File: src/rtl/instruction_fetch.sv
// Instruction fetch stage: issues memory reads at the external PC, fills the IF/ID register,
// and catches an overflow fetch in a one-entry skid buffer so no instruction is ever dropped.
module instruction_fetch #(
    parameter int WIDTH = 32,
    parameter int IW    = 32
) (
    input  logic             clk,
    input  logic             rst,
    input  logic [WIDTH-1:0] pc_in,
    output logic [6:0]       pc_scr,
    output logic             imem_req,
    output logic [WIDTH-1:0] imem_addr,
    input  logic [IW-1:0]    imem_rdata,
    input  logic             imem_ready,
    output logic             if_valid,
    output logic [WIDTH-1:0] if_pc,
    output logic [IW-1:0]    if_instr,
    input  logic             id_ready,
    output logic             halted
);

    localparam logic [6:0] PC_HOLD = 7'h7F;

    logic             skid_valid;
    logic [WIDTH-1:0] skid_pc;
    logic [IW-1:0]    skid_instr;
    logic             pending;
    logic             fetch;
    logic             free;
    logic             is_halt;

    // A new request is only raised when the skid has room; a raised request is held until served.
    always_comb begin
        imem_addr = pc_in;
        imem_req  = rst & ~halted & (pending | ~skid_valid);
        fetch     = imem_req & imem_ready;
        is_halt   = (imem_rdata[6:0] == PC_HOLD);
        pc_scr    = fetch ? imem_rdata[6:0] : PC_HOLD;
        free      = ~if_valid | id_ready;
    end

    always_ff @(posedge clk) begin
        if (!rst) begin
            if_valid   <= 1'b0;
            if_pc      <= '0;
            if_instr   <= '0;
            skid_valid <= 1'b0;
            skid_pc    <= '0;
            skid_instr <= '0;
            pending    <= 1'b0;
            halted     <= 1'b0;
        end else begin
            if (imem_req)
                pending <= ~imem_ready;
            if (fetch && is_halt)
                halted <= 1'b1;

            if (free) begin
                if (skid_valid) begin
                    // Older skid entry goes first; a same-cycle fetch refills the skid behind it.
                    if_valid <= 1'b1;
                    if_pc    <= skid_pc;
                    if_instr <= skid_instr;
                    if (fetch) begin
                        skid_pc    <= pc_in;
                        skid_instr <= imem_rdata;
                    end
                    skid_valid <= fetch;
                end else if (fetch) begin
                    if_valid <= 1'b1;
                    if_pc    <= pc_in;
                    if_instr <= imem_rdata;
                end else begin
                    if_valid <= 1'b0;
                end
            end else if (fetch) begin
                skid_valid <= 1'b1;
                skid_pc    <= pc_in;
                skid_instr <= imem_rdata;
            end
        end
    end

endmodule

File: config.mk
export PLATFORM = asap7
export DESIGN_NAME = instruction_fetch
export DESIGN_NICKNAME = d
export VERILOG_FILES = /design/src/rtl/instruction_fetch.sv
export SDC_FILE = /design/constraint.sdc
export NUM_CORES = 1
export LEC_CHECK = 0
export CAP_MARGIN = 25
export CORE_ASPECT_RATIO = 0.7
export CORE_UTILIZATION = 35
export CORNER = BC
export CTS_CLUSTER_DIAMETER = 50
export DETAILED_ROUTE_END_ITERATION = 12
export DONT_BUFFER_PORTS = 1
export MAX_ROUTING_LAYER = M5
export PLACE_DENSITY = 0.6
export SLEW_MARGIN = 20
export SYNTH_ARGS = -nofsm -noshare
export SYNTH_HDL_FRONTEND = slang
export SYNTH_SLANG_ARGS = --single-unit
File: constraint.sdc
# times in ps, capacitances in fF
create_clock -name clk -period 420 [get_ports clk]
set_input_delay 63 -clock clk [delete_from_list [all_inputs] [get_ports clk]]
set_output_delay 63 -clock clk [all_outputs]
set_load 1 [all_outputs]
## After elaboration in Yosys (flattened, before gate mapping)

Index checks and enable logic that the tools add are counted.

| cells by class | value |
|---|---|
| equal/unequal tests | 2 |
| muxes and demuxes | 16 |
| bitwise gates (word level) | 9 |
| reductions and logical operators | 4 |

Operator list:

| kind | count |
|---|---|
| $mux 32 | 10 |
| $eq 7x7->1 const B | 1 |
| $mux 7 | 1 |
| $mux 1 | 5 |
| $not 1->1 | 4 |
| $reduce_bool 2->1 | 2 |
| $and 1x1->1 | 3 |
| $ne 2x2->1 const B | 1 |
| $or 1x1->1 | 2 |
| $reduce_and 2->1 | 1 |
| $logic_and 1x1->1 | 1 |

| word-level totals | value |
|---|---|
| register bits | 132 |
| input bits | 68 |
| output and inout bits | 106 |
| logic and storage cells | 39 |

## Depth between registers and ports, before layout

Gate-level depths: netlist (run 1).

| depth | value |
|---|---|
| depth in word-level cells | 7 |
| gate-level depth with buffers | 7 |
| depth with buffers taken out | 4 |

## Worst setup path before layout (run 1)

No wires, ideal clock.

| timing path | value |
|---|---|
| path type | input to output |
| start point | input port rst |
| end point | output port pc_scr[0] |
| arrival | 141.5 ps |
| required time | 357.0 ps |
| setup slack | 215.5 ps |
| stages | 5 |
| buffers on the path | 2 |
| cells stage by stage | BUFx6f NAND3x1 AO21x1 BUFx2 OR2x2 |

| between the ends | value |
|---|---|
| cells in the longest elaborated chain, start to end | 4 |

Ends and longest elaborated chain:

| item | RTL line | source |
|---|---|---|
| start: declaration | 8 | `input logic rst,` |
| $and 1x1->1 (2 in a row) | 35 | `imem_req = rst & ~halted & (pending \| ~skid_valid);` |
| $and 1x1->1 | 36 | `fetch = imem_req & imem_ready;` |
| $mux 7 | 38 | `pc_scr = fetch ? imem_rdata[6:0] : PC_HOLD;` |
| end: declaration | 10 | `output logic [6:0] pc_scr,` |

Every way passes these cells.

## Final worst setup path (run 1)

| timing path | value |
|---|---|
| start point | register skid_valid |
| end point | output port pc_scr[1] |

| between the ends | value |
|---|---|
| cells in the longest elaborated chain, start to end | 5 |

Ends and longest elaborated chain:

| item | RTL line | source |
|---|---|---|
| start: declaration | 24 | `logic skid_valid;` |
| start signal: assignment | 68 | `skid_valid <= fetch;` |
| $not 1->1 | 35 |  |
| $or 1x1->1 | 35 |  |
| $and 1x1->1 | 35 |  |
| $and 1x1->1 | 36 |  |
| $mux 7 | 38 |  |

Every way passes these cells.

==> results of run 1 <==
[final cells by class]
cell class | count | area share [%]
inverter | 69 | 3.297
timing repair buffer | 10 | 1.309
clock inverter | 6 | 0.5995
clock buffer | 26 | 6.026
sequential | 132 | 41.65
tap | 98 | 3.092
multi-input combinational | 407 | 44.03
[cell families after synthesis]
logic type | after synthesis
flops | 132
compound gates | 200
fa+ha+maj | 1
buf+inv | 160
simple gates | 206
[worst register-to-register path, stage by stage, from the launching register on]
cell and delay, ps:
DFFHQNx1 49, INVx3 11, BUFx3 33, NAND2x1 103
OA211x2 23, OA21x2 16
[routing by layer]
metal,track usage (%),share of wire (%)
M4,4.344,12
M2,14.23,41
M5,2.979,6.2
M7,-,0
M3,10.50,41
M6,-,0
[state kept, by name, summed over array words and instances (netlist names)]
name	count
halted	1
if_pc	32
if_instr	32
pending	1
skid_instr	32
if_valid	1
skid_valid	1
skid_pc	32
[metrics by stage]
stage / hold slack, ps / std cells / total power (uW)
after floorplan: 50.95 / 699 / 621.0
final: 8.458 / 748 / 1184
after CTS: 2.076 / 747 / 1192
after global routing: 2.717 / 748 / 1212
after detailed placement: 52.68 / 715 / 606.5
after global placement: 52.88 / 715 / 606.1
[layout by cell type (no fill, tap or decap), drive strengths merged]
cell    count
MAJ         1
INV        75
OR2         8
AOI21       1
AO211       1
AND4        2
BUF        36
AND3        2
NOR2       65
OA211     130
NAND3       1
AO21        1
OA21       67
NAND2     128
DFFHQN    132
[worst max-delay path by stage]
| stage | start | to | slack, ps |
|---|---|---|---|
| global route | skid_valid$_SDFFE_PN0P_ | pc_scr[4] | 96 |
| global placement | rst | skid_instr[31]$_SDFFE_PN0P_ | 158 |
| finish | skid_valid$_SDFFE_PN0P_ | pc_scr[1] | 116 |
| CTS | skid_valid$_SDFFE_PN0P_ | pc_scr[1] | 90 |
| floorplan | rst | pc_scr[0] | 215 |
| detailed placement | rst | if_instr[23]$_SDFFE_PN0P_ | 146 |
[cell usage after synthesis]
library cell	n
MAJx2	1
AO21x1	1
AND4x1	2
BUFx12f	7
OA211x2	130
AO211x2	1
OA21x2	67
INVx1	68
DFFHQNx1	132
BUFx2	66
OR2x2	8
AND3x1	2
NAND2x1	128
INVx2	1
BUFx3	10
NAND3x1	1
AOI21x1	1
NOR2x1	65
BUFx6f	8
[power by group]
part | switching, uW | internal [uW] | total, uW
sequential | 13.8 | 500 | 514
clock | 211 | 381 | 592
combinational | 35.7 | 42.9 | 78.6
==> flow_summary.rst, run 1 <==
.. list-table::
   :header-rows: 1

   * - Metric
     - Value
   * - Run status
     - finished clean
   * - Worst rel slew slack
     - 25.27%
   * - Number of sinks handled by clock tree synthesis
     - 132
   * - Fraction of layout instances using a drive strength above 1
     - 38.46%
   * - Setup repair after global routing missed its margin
     - false
   * - Antenna-violating nets left
     - 0
   * - Count of buffering cells on the critical path with inverters included
     - 2
   * - Largest driver fanout on the critical path
     - 67
   * - HPWL reported at the end of detailed placement
     - 1.142 mm
   * - Average cell area after synthesis
     - 0.1301 um2
   * - Achievable Freq
     - 3294 MHz
   * - Number of global-route vias before repair
     - 5252
   * - Clock buffer count from CTS
     - 17
   * - Required time of the critical path
     - 357 ps
   * - Peak ir drop on the vdd network
     - 4.198 mV
   * - Cell class contributing the biggest share of worst-path delay
     - buffers and inverters
   * - Number of fill cells in the layout
     - 1134
   * - Core Footprint
     - 254.3 um2
   * - Share of the clock period used by the worst path after layout
     - 72.29%
   * - Post-synthesis share of cell area spent on and, or, nand and nor gates
     - 19.94%
   * - Endpoint of the most critical register-to-register path
     - if_pc[13]$_SDFFE_PN0P_
   * - Vias/cell
     - 7.448
   * - DR pass1 iterations
     - 4
   * - Minimum clock period after layout
     - 303.6 ps
   * - Syn-to-layout area delta
     - 1.668%
   * - Crit. End Element
     - primary output
   * - Reg2Reg Launch Point
     - skid_valid$_SDFFE_PN0P_
   * - Drt first-iter violations
     - 145
   * - Multi-input gate area
     - 40.69 um2
   * - Cells along the critical path
     - INVx3, BUFx3, AO21x1, OR2x2
   * - Worst R2R Setup Slack
     - 177 ps
   * - Worst Hold End
     - skid_instr[14]$_SDFFE_PN0P_
   * - CTS tree
     - built
   * - Worst setup skew after layout
     - 3.789 ps
   * - DR vias
     - 5571
   * - Later-pin clock latency in the skew report
     - 63 ps
   * - Hold Path Origin
     - imem_rdata[14]
   * - Register area share after synthesis
     - 42.34%
   * - # port buffers
     - 0
   * - CP max-delay cell
     - AO21x1
   * - Final hold vios
     - 0
   * - Hold-fix buffers at CTS
     - 0
   * - Clock root buffer
     - BUFx4
   * - Area fraction of the dominant cell type after synthesis
     - 42.34%
   * - Syn. warnings
     - 1
   * - Post-route design area
     - 92.42 um2
   * - Data arrival at the endpoint of the critical path
     - 241 ps
   * - Leakage Power
     - 0.06130 uW
   * - Die footprint
     - 329.2 um2
   * - Worst-case clock buffer depth
     - 2
   * - Largest net degree at the start of global routing
     - 135
   * - Share of the synthesized netlist area taken by xor and xnor gates
     - 0%
   * - Adder-cell share of the synthesized area
     - 0.1443%
   * - Starting density of the core
     - 35.74%
   * - Chip Width
     - 21.26 um
   * - Vertical die dimension
     - 15.48 um
   * - Type of element launching the critical path
     - register
   * - Weighted congestion reported at the end of routability-driven placement
     - 0.5516
   * - Clock slew at reported path FFs
     - 13 ps
   * - Number of storage elements in the synthesis netlist
     - 132
   * - Antenna diode count
     - 0
   * - Worst Hold Depth
     - 1
   * - Max-slew violation count
     - 0
   * - Combined flip-flop and latch cell area
     - 38.49 um2
   * - Worst setup slack after placement
     - 146.1 ps
   * - M4 routed wirelength
     - 206 um
   * - Dominant combinational cell family by area after synthesis
     - compound AO/OA/AOI/OAI gates
   * - Crit. path cell count
     - 4
   * - Post-CTS setup repair buffer count
     - 0
   * - Max-cap check violation count
     - 0
   * - Site Rows
     - 49
   * - HP Class
     - primary input to register
   * - Deepest level of the CTS H-tree
     - 4
   * - Pwr Density
     - 12810 nW/um2
   * - Overflow after GRT
     - 0
   * - Number of setup violations in the final report
     - 0
   * - Compound-Gate Fraction of Synth Area
     - 24.68%
   * - Avg WL per Cell
     - 2.303 um
   * - Cells taking the most area after synthesis
     - DFFHQNx1 42%, OA211x2 17%, NAND2x1 12%
   * - Worst-margin pin slew
     - 239.1 ps
   * - Finished Core Util
     - 36.34%
   * - Synthesized net count
     - 767
   * - Cell taking the most area after synthesis
     - DFFHQNx1
   * - Cell area after placement
     - 86.23 um2
   * - Min setup slack post-route
     - 116.4 ps
   * - # DRC
     - 0
   * - Number of top-level pins
     - 174
   * - Post-CTS sizing
     - 0
   * - Overall track demand over capacity in global routing
     - 8.358%
   * - Post-synthesis instance area
     - 90.91 um2
   * - Total Negative Setup Slacks
     - 0 ps
   * - Critical path class
     - register to primary output
   * - Synth Instances
     - 699
   * - Sum of routed wire length over all layers
     - 1.723 mm
   * - Number of cells traversed by the worst register-to-register path
     - 5
   * - Unique cell type count in the Yosys netlist
     - 19
   * - Stage delay of the slowest cell on the critical path
     - 49 ps
   * - Wire length of the first global-routing pass
     - 2.698 mm
   * - Detailed-routing wirelength on M2
     - 702 um
   * - Net count, final
     - 705
   * - WL M3
     - 707 um
(Power assumes the default switching activity.)
==> run 2, diff against run 1 <==
--- a/config.mk
+++ b/config.mk
@@ -5,6 +5,7 @@
 export SDC_FILE = /design/constraint.sdc
 export NUM_CORES = 1
 export LEC_CHECK = 0
+export ABC_AREA = 1
 export CAP_MARGIN = 25
 export CORE_ASPECT_RATIO = 0.7
 export CORE_UTILIZATION = 35
@@ -13,7 +14,7 @@
 export DETAILED_ROUTE_END_ITERATION = 12
 export DONT_BUFFER_PORTS = 1
 export MAX_ROUTING_LAYER = M5
-export PLACE_DENSITY = 0.6
+export PLACE_DENSITY = 0.62
 export SLEW_MARGIN = 20
 export SYNTH_ARGS = -nofsm -noshare
 export SYNTH_HDL_FRONTEND = slang
==> constraint.sdc (replaced) <==
# times in ps, capacitances in fF
create_clock -name clk -period 250 [get_ports clk]
set_input_delay 37.5 -clock clk [delete_from_list [all_inputs] [get_ports clk]]
set_output_delay 37.5 -clock clk [all_outputs]
set_load 1 [all_outputs]
==> run 2 against run 1 <==
Count of clock-buffer cells in the layout shrank 2. Synthesized area rose by 23%. Wire length increased by 42%. Critical path type is now register to register. Non-clock buffer count up 149. Worst setup slack lost 110 ps. Flip-flop and latch count did not move. Cell area up 38%. First-iteration DRC count fell by 25%. Hold slack worse by 5.1 ps.
==> flow_summary.rst, run 2 <==
.. list-table::
   :header-rows: 1

   * - Metric
     - Value
   * - Share of total power consumed by net switching
     - 25.22% (was 21.98%)
   * - Multi-input gate area
     - 61.05 um2 (was 40.69 um2)
   * - Weighted congestion reported at the end of routability-driven placement
     - 0.5687 (was 0.5516)
   * - Antenna diode count
     - 0 (unchanged)
   * - Syn. warnings
     - 1 (unchanged)
   * - Global routing M4 resource utilization
     - 3.776% (was 4.344%)
   * - CP max-delay cell
     - DFFHQNx3 (was AO21x1)
   * - Chip Width
     - 23.38 um (was 21.26 um)
   * - Most frequent CP cell
     - NOR2x2
   * - Number of top-level pins
     - 174 (unchanged)
   * - Worst rel slew slack
     - 32.92% (was 25.27%)
   * - Achievable Freq
     - 4141 MHz
   * - Async set-or-reset flop fraction in the synthesized netlist
     - 0% (unchanged)
   * - Worst-case clock buffer depth
     - 2 (unchanged)
   * - Core Footprint
     - 316.8 um2 (was 254.3 um2)
   * - Leakage Power
     - 0.08271 uW (was 0.06130 uW)
   * - Data arrival at the endpoint of the critical path
     - 294 ps (was 241 ps)
   * - Minimum clock period after layout
     - 241.5 ps
   * - Adder-cell share of the synthesized area
     - 0% (was 0.1443%)
   * - Synth Flop Type
     - DFFHQNx1 (unchanged)
   * - Average cell area after synthesis
     - 0.1313 um2 (was 0.1301 um2)
   * - Avg WL per Cell
     - 2.340 um (was 2.303 um)
   * - Overflow after GRT
     - 0 (unchanged)
   * - Logic gate share of total power
     - 11.3% (was 6.6%)
   * - Stage delay of the slowest cell on the critical path
     - 59 ps (was 49 ps)
   * - Cells along the critical path
     - NOR2x2, NOR2x2, NAND2x2, NOR2x2, BUFx24, NAND2x2, BUFx2, AOI21x1 (was INVx3, BUFx3, AO21x1, OR2x2)
   * - Internal Pwr Total
     - 1781 uW (was 923.7 uW)
   * - Pwr Density
     - 18720 nW/um2 (was 12810 nW/um2)
   * - Switch Pwr
     - 600.5 uW (was 260.3 uW)
   * - Area fraction of the dominant cell type after synthesis
     - 34.37% (was 42.34%)
   * - Number of setup violations in the final report
     - 0 (unchanged)
   * - Type of element launching the critical path
     - register (unchanged)
   * - Leading cell type in the layout, fill and taps excluded
     - BUFx2 (was DFFHQNx1)
   * - CTS tree
     - built (unchanged)
   * - HP Class
     - primary input to register (unchanged)
   * - Peak ir drop on the vdd network
     - 10.38 mV (was 4.198 mV)
   * - Final hold vios
     - 0 (unchanged)
   * - Placed cells
     - 877 (was 715)
   * - Grt M2 use
     - 18.04% (was 14.23%)
   * - Critical path class
     - register to register (was register to primary output)
   * - Largest driver fanout on the critical path
     - 23 (was 67)
   * - Share of the synthesized netlist area taken by xor and xnor gates
     - 0% (unchanged)
   * - HPWL reported at the end of detailed placement
     - 1.552 mm (was 1.142 mm)
   * - Synth Instances
     - 853 (was 699)
   * - Worst setup skew after layout
     - 7.396 ps (was 3.789 ps)
   * - # port buffers
     - 0 (unchanged)
   * - Cell taking the most area after synthesis
     - DFFHQNx1 (unchanged)
   * - Number of standard cells in the layout, taps in and fillers out
     - 1045 (was 748)
   * - Die footprint
     - 396.6 um2 (was 329.2 um2)
   * - Largest net degree at the start of global routing
     - 83 (was 135)
   * - M3 capacity usage during global routing
     - 13.82% (was 10.50%)
   * - Busiest layer in global routing
     - M2 (unchanged)
   * - Number of storage elements in the synthesis netlist
     - 132 (unchanged)
   * - Net count, final
     - 990 (was 705)
   * - DR pass1 iterations
     - 3 (was 4)
   * - Wire length of the first global-routing pass
     - 3.764 mm (was 2.698 mm)
   * - Antenna-violating nets left
     - 0 (unchanged)
   * - Overall track demand over capacity in global routing
     - 9.939% (was 8.358%)
   * - Share of the clock period used by the worst path after layout
     - 96.59%
   * - Required time of the critical path
     - 303 ps (was 357 ps)
   * - Post-synthesis share of cell area spent on and, or, nand and nor gates
     - 23.86% (was 19.94%)
   * - Number of sinks handled by clock tree synthesis
     - 132 (unchanged)
   * - Clock root buffer
     - BUFx8 (was BUFx4)
   * - Starting density of the core
     - 35.36% (was 35.74%)
   * - Max-slew violation count
     - 0 (unchanged)
   * - Clock buffer count from CTS
     - 17 (unchanged)
   * - Post-synthesis instance area
     - 112.0 um2 (was 90.91 um2)
   * - Run status
     - finished clean (unchanged)
   * - Vertical die dimension
     - 16.97 um (was 15.48 um)
   * - Number of fill cells in the layout
     - 1462 (was 1134)
   * - Crit. End Element
     - register (was primary output)
   * - # DRC
     - 0 (unchanged)
   * - Cells taking the most area after synthesis
     - DFFHQNx1 34%, AOI21x1 14%, AO21x1 10% (was DFFHQNx1 42%, OA211x2 17%, NAND2x1 12%)
   * - Total Negative Setup Slacks
     - 0 ps (unchanged)
   * - Dominant combinational cell family by area after synthesis
     - compound AO/OA/AOI/OAI gates (unchanged)
   * - Combined flip-flop and latch cell area
     - 38.52 um2 (was 38.49 um2)
   * - Deepest level of the CTS H-tree
     - 4 (unchanged)
   * - Site Rows
     - 55 (was 49)
   * - Portion of total power attributed to the clock network
     - 53.2% (was 50.0%)
   * - Post-CTS setup repair buffer count
     - 0 (unchanged)
   * - Top library cells by usage in the layout, fill and taps aside
     - 137 x BUFx2, 131 x DFFHQNx1, 130 x AOI21x1 (was 132 x DFFHQNx1, 130 x OA211x2, 128 x NAND2x1)
   * - Register area share after synthesis
     - 34.37% (was 42.34%)
   * - Post-CTS sizing
     - 0 (unchanged)
   * - Syn-to-layout area delta
     - 13.58% (was 1.668%)
   * - Reg power frac
     - 35.5% (was 43.4%)
   * - Fraction of layout instances using a drive strength above 1
     - 27.27% (was 38.46%)
   * - Worst-margin pin slew
     - 214.7 ps (was 239.1 ps)
   * - Setup repair after global routing missed its margin
     - false (unchanged)
   * - Synthesized net count
     - 921 (was 767)
   * - Number of global-route vias before repair
     - 6949 (was 5252)
   * - Drt first-iter violations
     - 109 (was 145)
   * - Later-pin clock latency in the skew report
     - 63 ps (about the same)
   * - Unique cell type count in the Yosys netlist
     - 22 (was 19)
   * - Max-cap check violation count
     - 0 (unchanged)
   * - Clock slew at reported path FFs
     - 10 ps (was 13 ps)
   * - Sum of routed wire length over all layers
     - 2.445 mm (was 1.723 mm)
   * - DR vias
     - 7475 (was 5571)
   * - Most frequent cells after synthesis
     - 132 x DFFHQNx1, 130 x AOI21x1, 128 x AO21x1 (was 132 x DFFHQNx1, 130 x OA211x2, 128 x NAND2x1)
   * - Top-count cell post-synth
     - DFFHQNx1 (unchanged)
   * - Compound-Gate Fraction of Synth Area
     - 30.59% (was 24.68%)
   * - Vias/cell
     - 7.153 (was 7.448)
## run 2: cell count changes in the layout (fill, tap and decap cells not counted), sizes merged, moves of 2 or more
cell	before	now
AOI21	1	130
NOR2	65	70
AND2	0	2
BUF	36	183
NAND3	1	65
OA21	67	2
OAI21	0	65
OA211	130	1
NAND2	128	68
INV	75	80
OR2	8	0
OR4	0	7
AO21	1	128
## run 2: worst max-delay path: cells and delay by family (launching register included)
family | cells | cell delay [ps]
flip-flops | 1 | 59
AO/OA/AOI/OAI | 1 | 7
AND/OR/NAND/NOR | 5 | 97
buffers and inverters | 2 | 51
## run 2: path summary, 6_finish.rpt
kind,slack (ps),depth (start not counted),endpoint,startpoint
worst max-delay path,9,8,skid_instr[15]$_SDFFE_PN0P_,skid_valid$_SDFFE_PN0P_
worst min-delay path,3,3,if_pc[2]$_SDFFE_PN0P_,pc_in[2]
worst max register to register,9,8,skid_instr[15]$_SDFFE_PN0P_,skid_valid$_SDFFE_PN0P_
worst min register to register,46,2,skid_instr[30]$_SDFFE_PN0P_,skid_instr[30]$_SDFFE_PN0P_
## run 2: per-stage QoR
stage / util, % / cell area [um2] / worst slack, ps / total power (uW) / hold slack [ps]
2_1_floorplan: - / 112.0 / 72.33 / 1084 / 37.73
3_3_place_gp: 34.53 / 109.4 / 29.63 / 1090 / 40.88
3_5_place_dp: 34.53 / 109.4 / 24.78 / 1091 / 40.84
4_1_cts: 40.11 / 127.1 / 16.81 / 2396 / 0.1272
5_1_grt: 40.16 / 127.2 / 1.369 / 2439 / 0.4157
6_report: 40.16 / 127.2 / 8.529 / 2381 / 3.320
## run 2: final cells by class
cell class / count / area share (%)
Clock buffer: 24 / 5.720
Clock inverter: 8 / 0.5044
Inverter: 72 / 2.545
Multi-Input combinational cell: 540 / 47.99
Sequential cell: 132 / 30.28
Tap cell: 110 / 2.522
Timing Repair Buffer: 159 / 10.43
## run 2: repair_timing
action / 4_1_cts / 5_1_grt
hold endpoints to repair: 123 / 2
hold buffers: 134 / 2
setup endpoints to repair: 0 / 0
## run 2: cell families (layout without fill, tap and decap cells)
| kind of cell | after synthesis | count (layout) |
|---|---|---|
| compound gates | 326 | 326 |
| buf+inv | 181 | 263 |
| flops | 132 | 132 |
| simple gates | 214 | 214 |
## run 2: power groups by stage
stage	clock (uW)	sequential, uW	combinational, uW
floorplan	0	866	218
global placement	0	867	223
detailed placement	0	867	224
CTS	1280	845	270
global route	1310	844	282
finish	1270	845	269
## run 2: per-layer routing
layer,vias up,wire length (um)
M7,-,0
M6,0,0
M5,0,79
M4,130,240
M3,385,1064
M2,4024,1061
M1,2936,-
==> run 3, diff against run 2 <==
--- a/config.mk
+++ b/config.mk
@@ -7,7 +7,7 @@
 export LEC_CHECK = 0
 export ABC_AREA = 1
 export CAP_MARGIN = 25
-export CORE_ASPECT_RATIO = 0.7
+export CORE_ASPECT_RATIO = 1.5
 export CORE_UTILIZATION = 35
 export CORNER = BC
 export CTS_CLUSTER_DIAMETER = 50
==> constraint.sdc (replaced) <==
# times in ps, capacitances in fF
create_clock -name clk -period 250 [get_ports clk]
set_input_delay 37.5 -clock clk [delete_from_list [all_inputs] [get_ports clk]]
set_output_delay 37.5 -clock clk [all_outputs]
set_load 2 [all_outputs]
==> run 3 against run 2 <==
Sequential power barely moved. Cell count rose by 5.5%. Global-route usage rose by 0.18 points. Critical path depth did not move. Wire length rose by 0.94%. Power fell by 0.39%. Die area barely moved. Sequential share of layout area fell by 0.48 points. Critical endpoint is now skid_instr[5]$_SDFFE_PN0P_.
==> flow_summary.rst, run 3 (synthesized netlist as in run 2, its figures left out) <==
.. list-table::
   :header-rows: 1

   * - Metric
     - Value
   * - Leakage Power
     - 0.08335 uW (was 0.08271 uW)
   * - Syn-to-layout area delta
     - 15.43% (was 13.58%)
   * - Site Rows
     - 80 (was 55)
   * - Overflow after GRT
     - 0 (unchanged)
   * - Number of top-level pins
     - 174 (unchanged)
   * - Share of the clock period used by the worst path after layout
     - 96.05% (was 96.59%)
   * - Number of setup violations in the final report
     - 0 (unchanged)
   * - HPWL reported at the end of detailed placement
     - 1.642 mm (was 1.552 mm)
   * - Global routing M4 resource utilization
     - 3.299% (was 3.776%)
   * - Core Footprint
     - 313.8 um2 (was 316.8 um2)
   * - Vias/cell
     - 6.696 (was 7.153)
   * - Crit. End Element
     - register (unchanged)
   * - Largest driver fanout on the critical path
     - 25 (was 23)
   * - Net count, final
     - 997 (was 990)
   * - Antenna diode count
     - 0 (unchanged)
   * - Grt M2 use
     - 14.95% (was 18.04%)
   * - Max-cap check violation count
     - 0 (unchanged)
   * - Worst setup skew after layout
     - 4.147 ps (was 7.396 ps)
   * - Type of element launching the critical path
     - register (unchanged)
   * - Top library cells by usage in the layout, fill and taps aside
     - 135 x BUFx2, 131 x DFFHQNx1, 130 x AOI21x1 (was 137 x BUFx2, 131 x DFFHQNx1, 130 x AOI21x1)
   * - Worst setup slack after placement
     - 37.76 ps (was 24.78 ps)
   * - Avg WL per Cell
     - 2.240 um (was 2.340 um)
   * - Number of fill cells in the layout
     - 1571 (was 1462)
   * - Clock root buffer
     - BUFx8 (unchanged)
   * - Finished Core Util
     - 41.20% (was 40.16%)
   * - Deepest level of the CTS H-tree
     - 4 (unchanged)
   * - # DRC
     - 0 (unchanged)
   * - Cells along the critical path
     - NAND2x2, NOR2x2, NAND2x2, NOR2x2, BUFx24, NAND2x2, BUFx2, AOI21x1 (was NOR2x2, NOR2x2, NAND2x2, NOR2x2, BUFx24, NAND2x2, BUFx2, AOI21x1)
   * - Minimum clock period after layout
     - 240.1 ps (was 241.5 ps)
   * - Worst-case clock buffer depth
     - 2 (unchanged)
   * - Worst rel slew slack
     - 53.81% (was 32.92%)
   * - Drt first-iter violations
     - 149 (was 109)
   * - CTS tree
     - built (unchanged)
   * - Most frequent CP cell
     - NAND2x2 (was NOR2x2)
   * - Peak ir drop on the vdd network
     - 6.629 mV (was 10.38 mV)
   * - Pwr Density
     - 18350 nW/um2 (was 18720 nW/um2)
   * - Largest net degree at the start of global routing
     - 69 (was 83)
   * - Final hold vios
     - 0 (unchanged)
   * - Clock slew at reported path FFs
     - 10 ps (about the same)
   * - Setup repair after global routing missed its margin
     - false (unchanged)
   * - M3 capacity usage during global routing
     - 16.90% (was 13.82%)
   * - Number of global-route vias before repair
     - 7232 (was 6949)
   * - Post-route design area
     - 129.3 um2 (was 127.2 um2)
   * - Stage delay of the slowest cell on the critical path
     - 51 ps (was 59 ps)
   * - Chip Width
     - 16.61 um (was 23.38 um)
   * - Weighted congestion reported at the end of routability-driven placement
     - 0.5634 (was 0.5687)
   * - Run status
     - finished clean (unchanged)
   * - Leading cell type in the layout, fill and taps excluded
     - BUFx2 (unchanged)
   * - Total Negative Setup Slacks
     - 0 ps (unchanged)
   * - Data arrival at the endpoint of the critical path
     - 294 ps (about the same)
   * - Sum of routed wire length over all layers
     - 2.468 mm (was 2.445 mm)
   * - Busiest layer in global routing
     - M3 (was M2)
   * - Die footprint
     - 397.0 um2 (was 396.6 um2)
   * - Starting density of the core
     - 35.69% (was 35.36%)
   * - Min setup slack post-route
     - 9.866 ps (was 8.529 ps)
   * - Critical path class
     - register to register (unchanged)
   * - DR vias
     - 7379 (was 7475)
   * - Max-slew violation count
     - 0 (unchanged)
   * - Achievable Freq
     - 4164 MHz (was 4141 MHz)
   * - Later-pin clock latency in the skew report
     - 60 ps (was 63 ps)
   * - DR pass1 iterations
     - 4 (was 3)
   * - Worst-margin pin slew
     - 147.8 ps (was 214.7 ps)
   * - Number of sinks handled by clock tree synthesis
     - 132 (unchanged)
   * - Antenna-violating nets left
     - 0 (unchanged)
   * - Wire length of the first global-routing pass
     - 3.845 mm (was 3.764 mm)
   * - # port buffers
     - 0 (unchanged)
   * - Cell area after placement
     - 111.7 um2 (was 109.4 um2)
   * - HP Class
     - primary input to register (unchanged)
   * - Fraction of layout instances using a drive strength above 1
     - 28.03% (was 27.27%)
   * - Clock buffer count from CTS
     - 17 (unchanged)
   * - CP max-delay cell
     - DFFHQNx1 (was DFFHQNx3)
   * - Overall track demand over capacity in global routing
     - 10.12% (was 9.939%)
   * - Vertical die dimension
     - 23.91 um (was 16.97 um)
   * - Required time of the critical path
     - 304 ps (was 303 ps)
run 3: metal layers:
layer  wire length [um]  part of all wire (%)
M7                    0                     0
M6                    0                     0
M5                  109                   4.4
M4                  189                   7.7
M3                 1260                    51
M2                  909                    37
run 3: path summary, 6_finish.rpt:
path / start / end / slack (ps) / cells after the start
max reg2reg: halted$_SDFFE_PN0P_ / skid_instr[5]$_SDFFE_PN0P_ / 10 / 8
min reg2reg: skid_pc[9]$_SDFFE_PN0P_ / skid_pc[9]$_SDFFE_PN0P_ / 46 / 2
max: halted$_SDFFE_PN0P_ / skid_instr[5]$_SDFFE_PN0P_ / 10 / 8
min: imem_rdata[4] / if_instr[4]$_SDFFE_PN0P_ / 2 / 3
run 3: cell type report:
| type | instances | area [um2] | share of cell area (%) |
|---|---|---|---|
| Clock buffer | 24 | 7.159 | 5.538 |
| Clock inverter | 8 | 0.6561 | 0.5076 |
| Inverter | 72 | 3.251 | 2.515 |
| Multi-Input combinational cell | 540 | 61.10 | 47.27 |
| Sequential cell | 132 | 38.52 | 29.80 |
| Tap cell | 160 | 4.666 | 3.609 |
| Timing Repair Buffer | 166 | 13.91 | 10.76 |
run 3: power by group:
part	internal (uW)	total [uW]	leakage, uW	switching, uW
sequential	836	845	0.0218	9.19
clock	838	1250	0.00766	409
combinational	91.9	280	0.0539	188
run 3: timing repair:
action	in CTS	in global routing
setup buffers	0	0
gates resized for setup	0	0
hold buffers	133	1
hold endpoints to repair	124	1
run 3: stage by stage:
stage	std cells	hold WS (ps)	total power (uW)
after floorplan	853	37.73	1096
after global placement	936	39.13	1103
after detailed placement	936	39.11	1103
after CTS	1101	0.03677	2393
after global routing	1102	0.07609	2431
final	1102	2.334	2372
run 3: critical path, delay by kind of cell, from the launching register on:
kind	cells	cell delay, ps
flip-flops	1	51
AO/OA/AOI/OAI	1	7
AND/OR/NAND/NOR	5	96
buffers and inverters	2	46
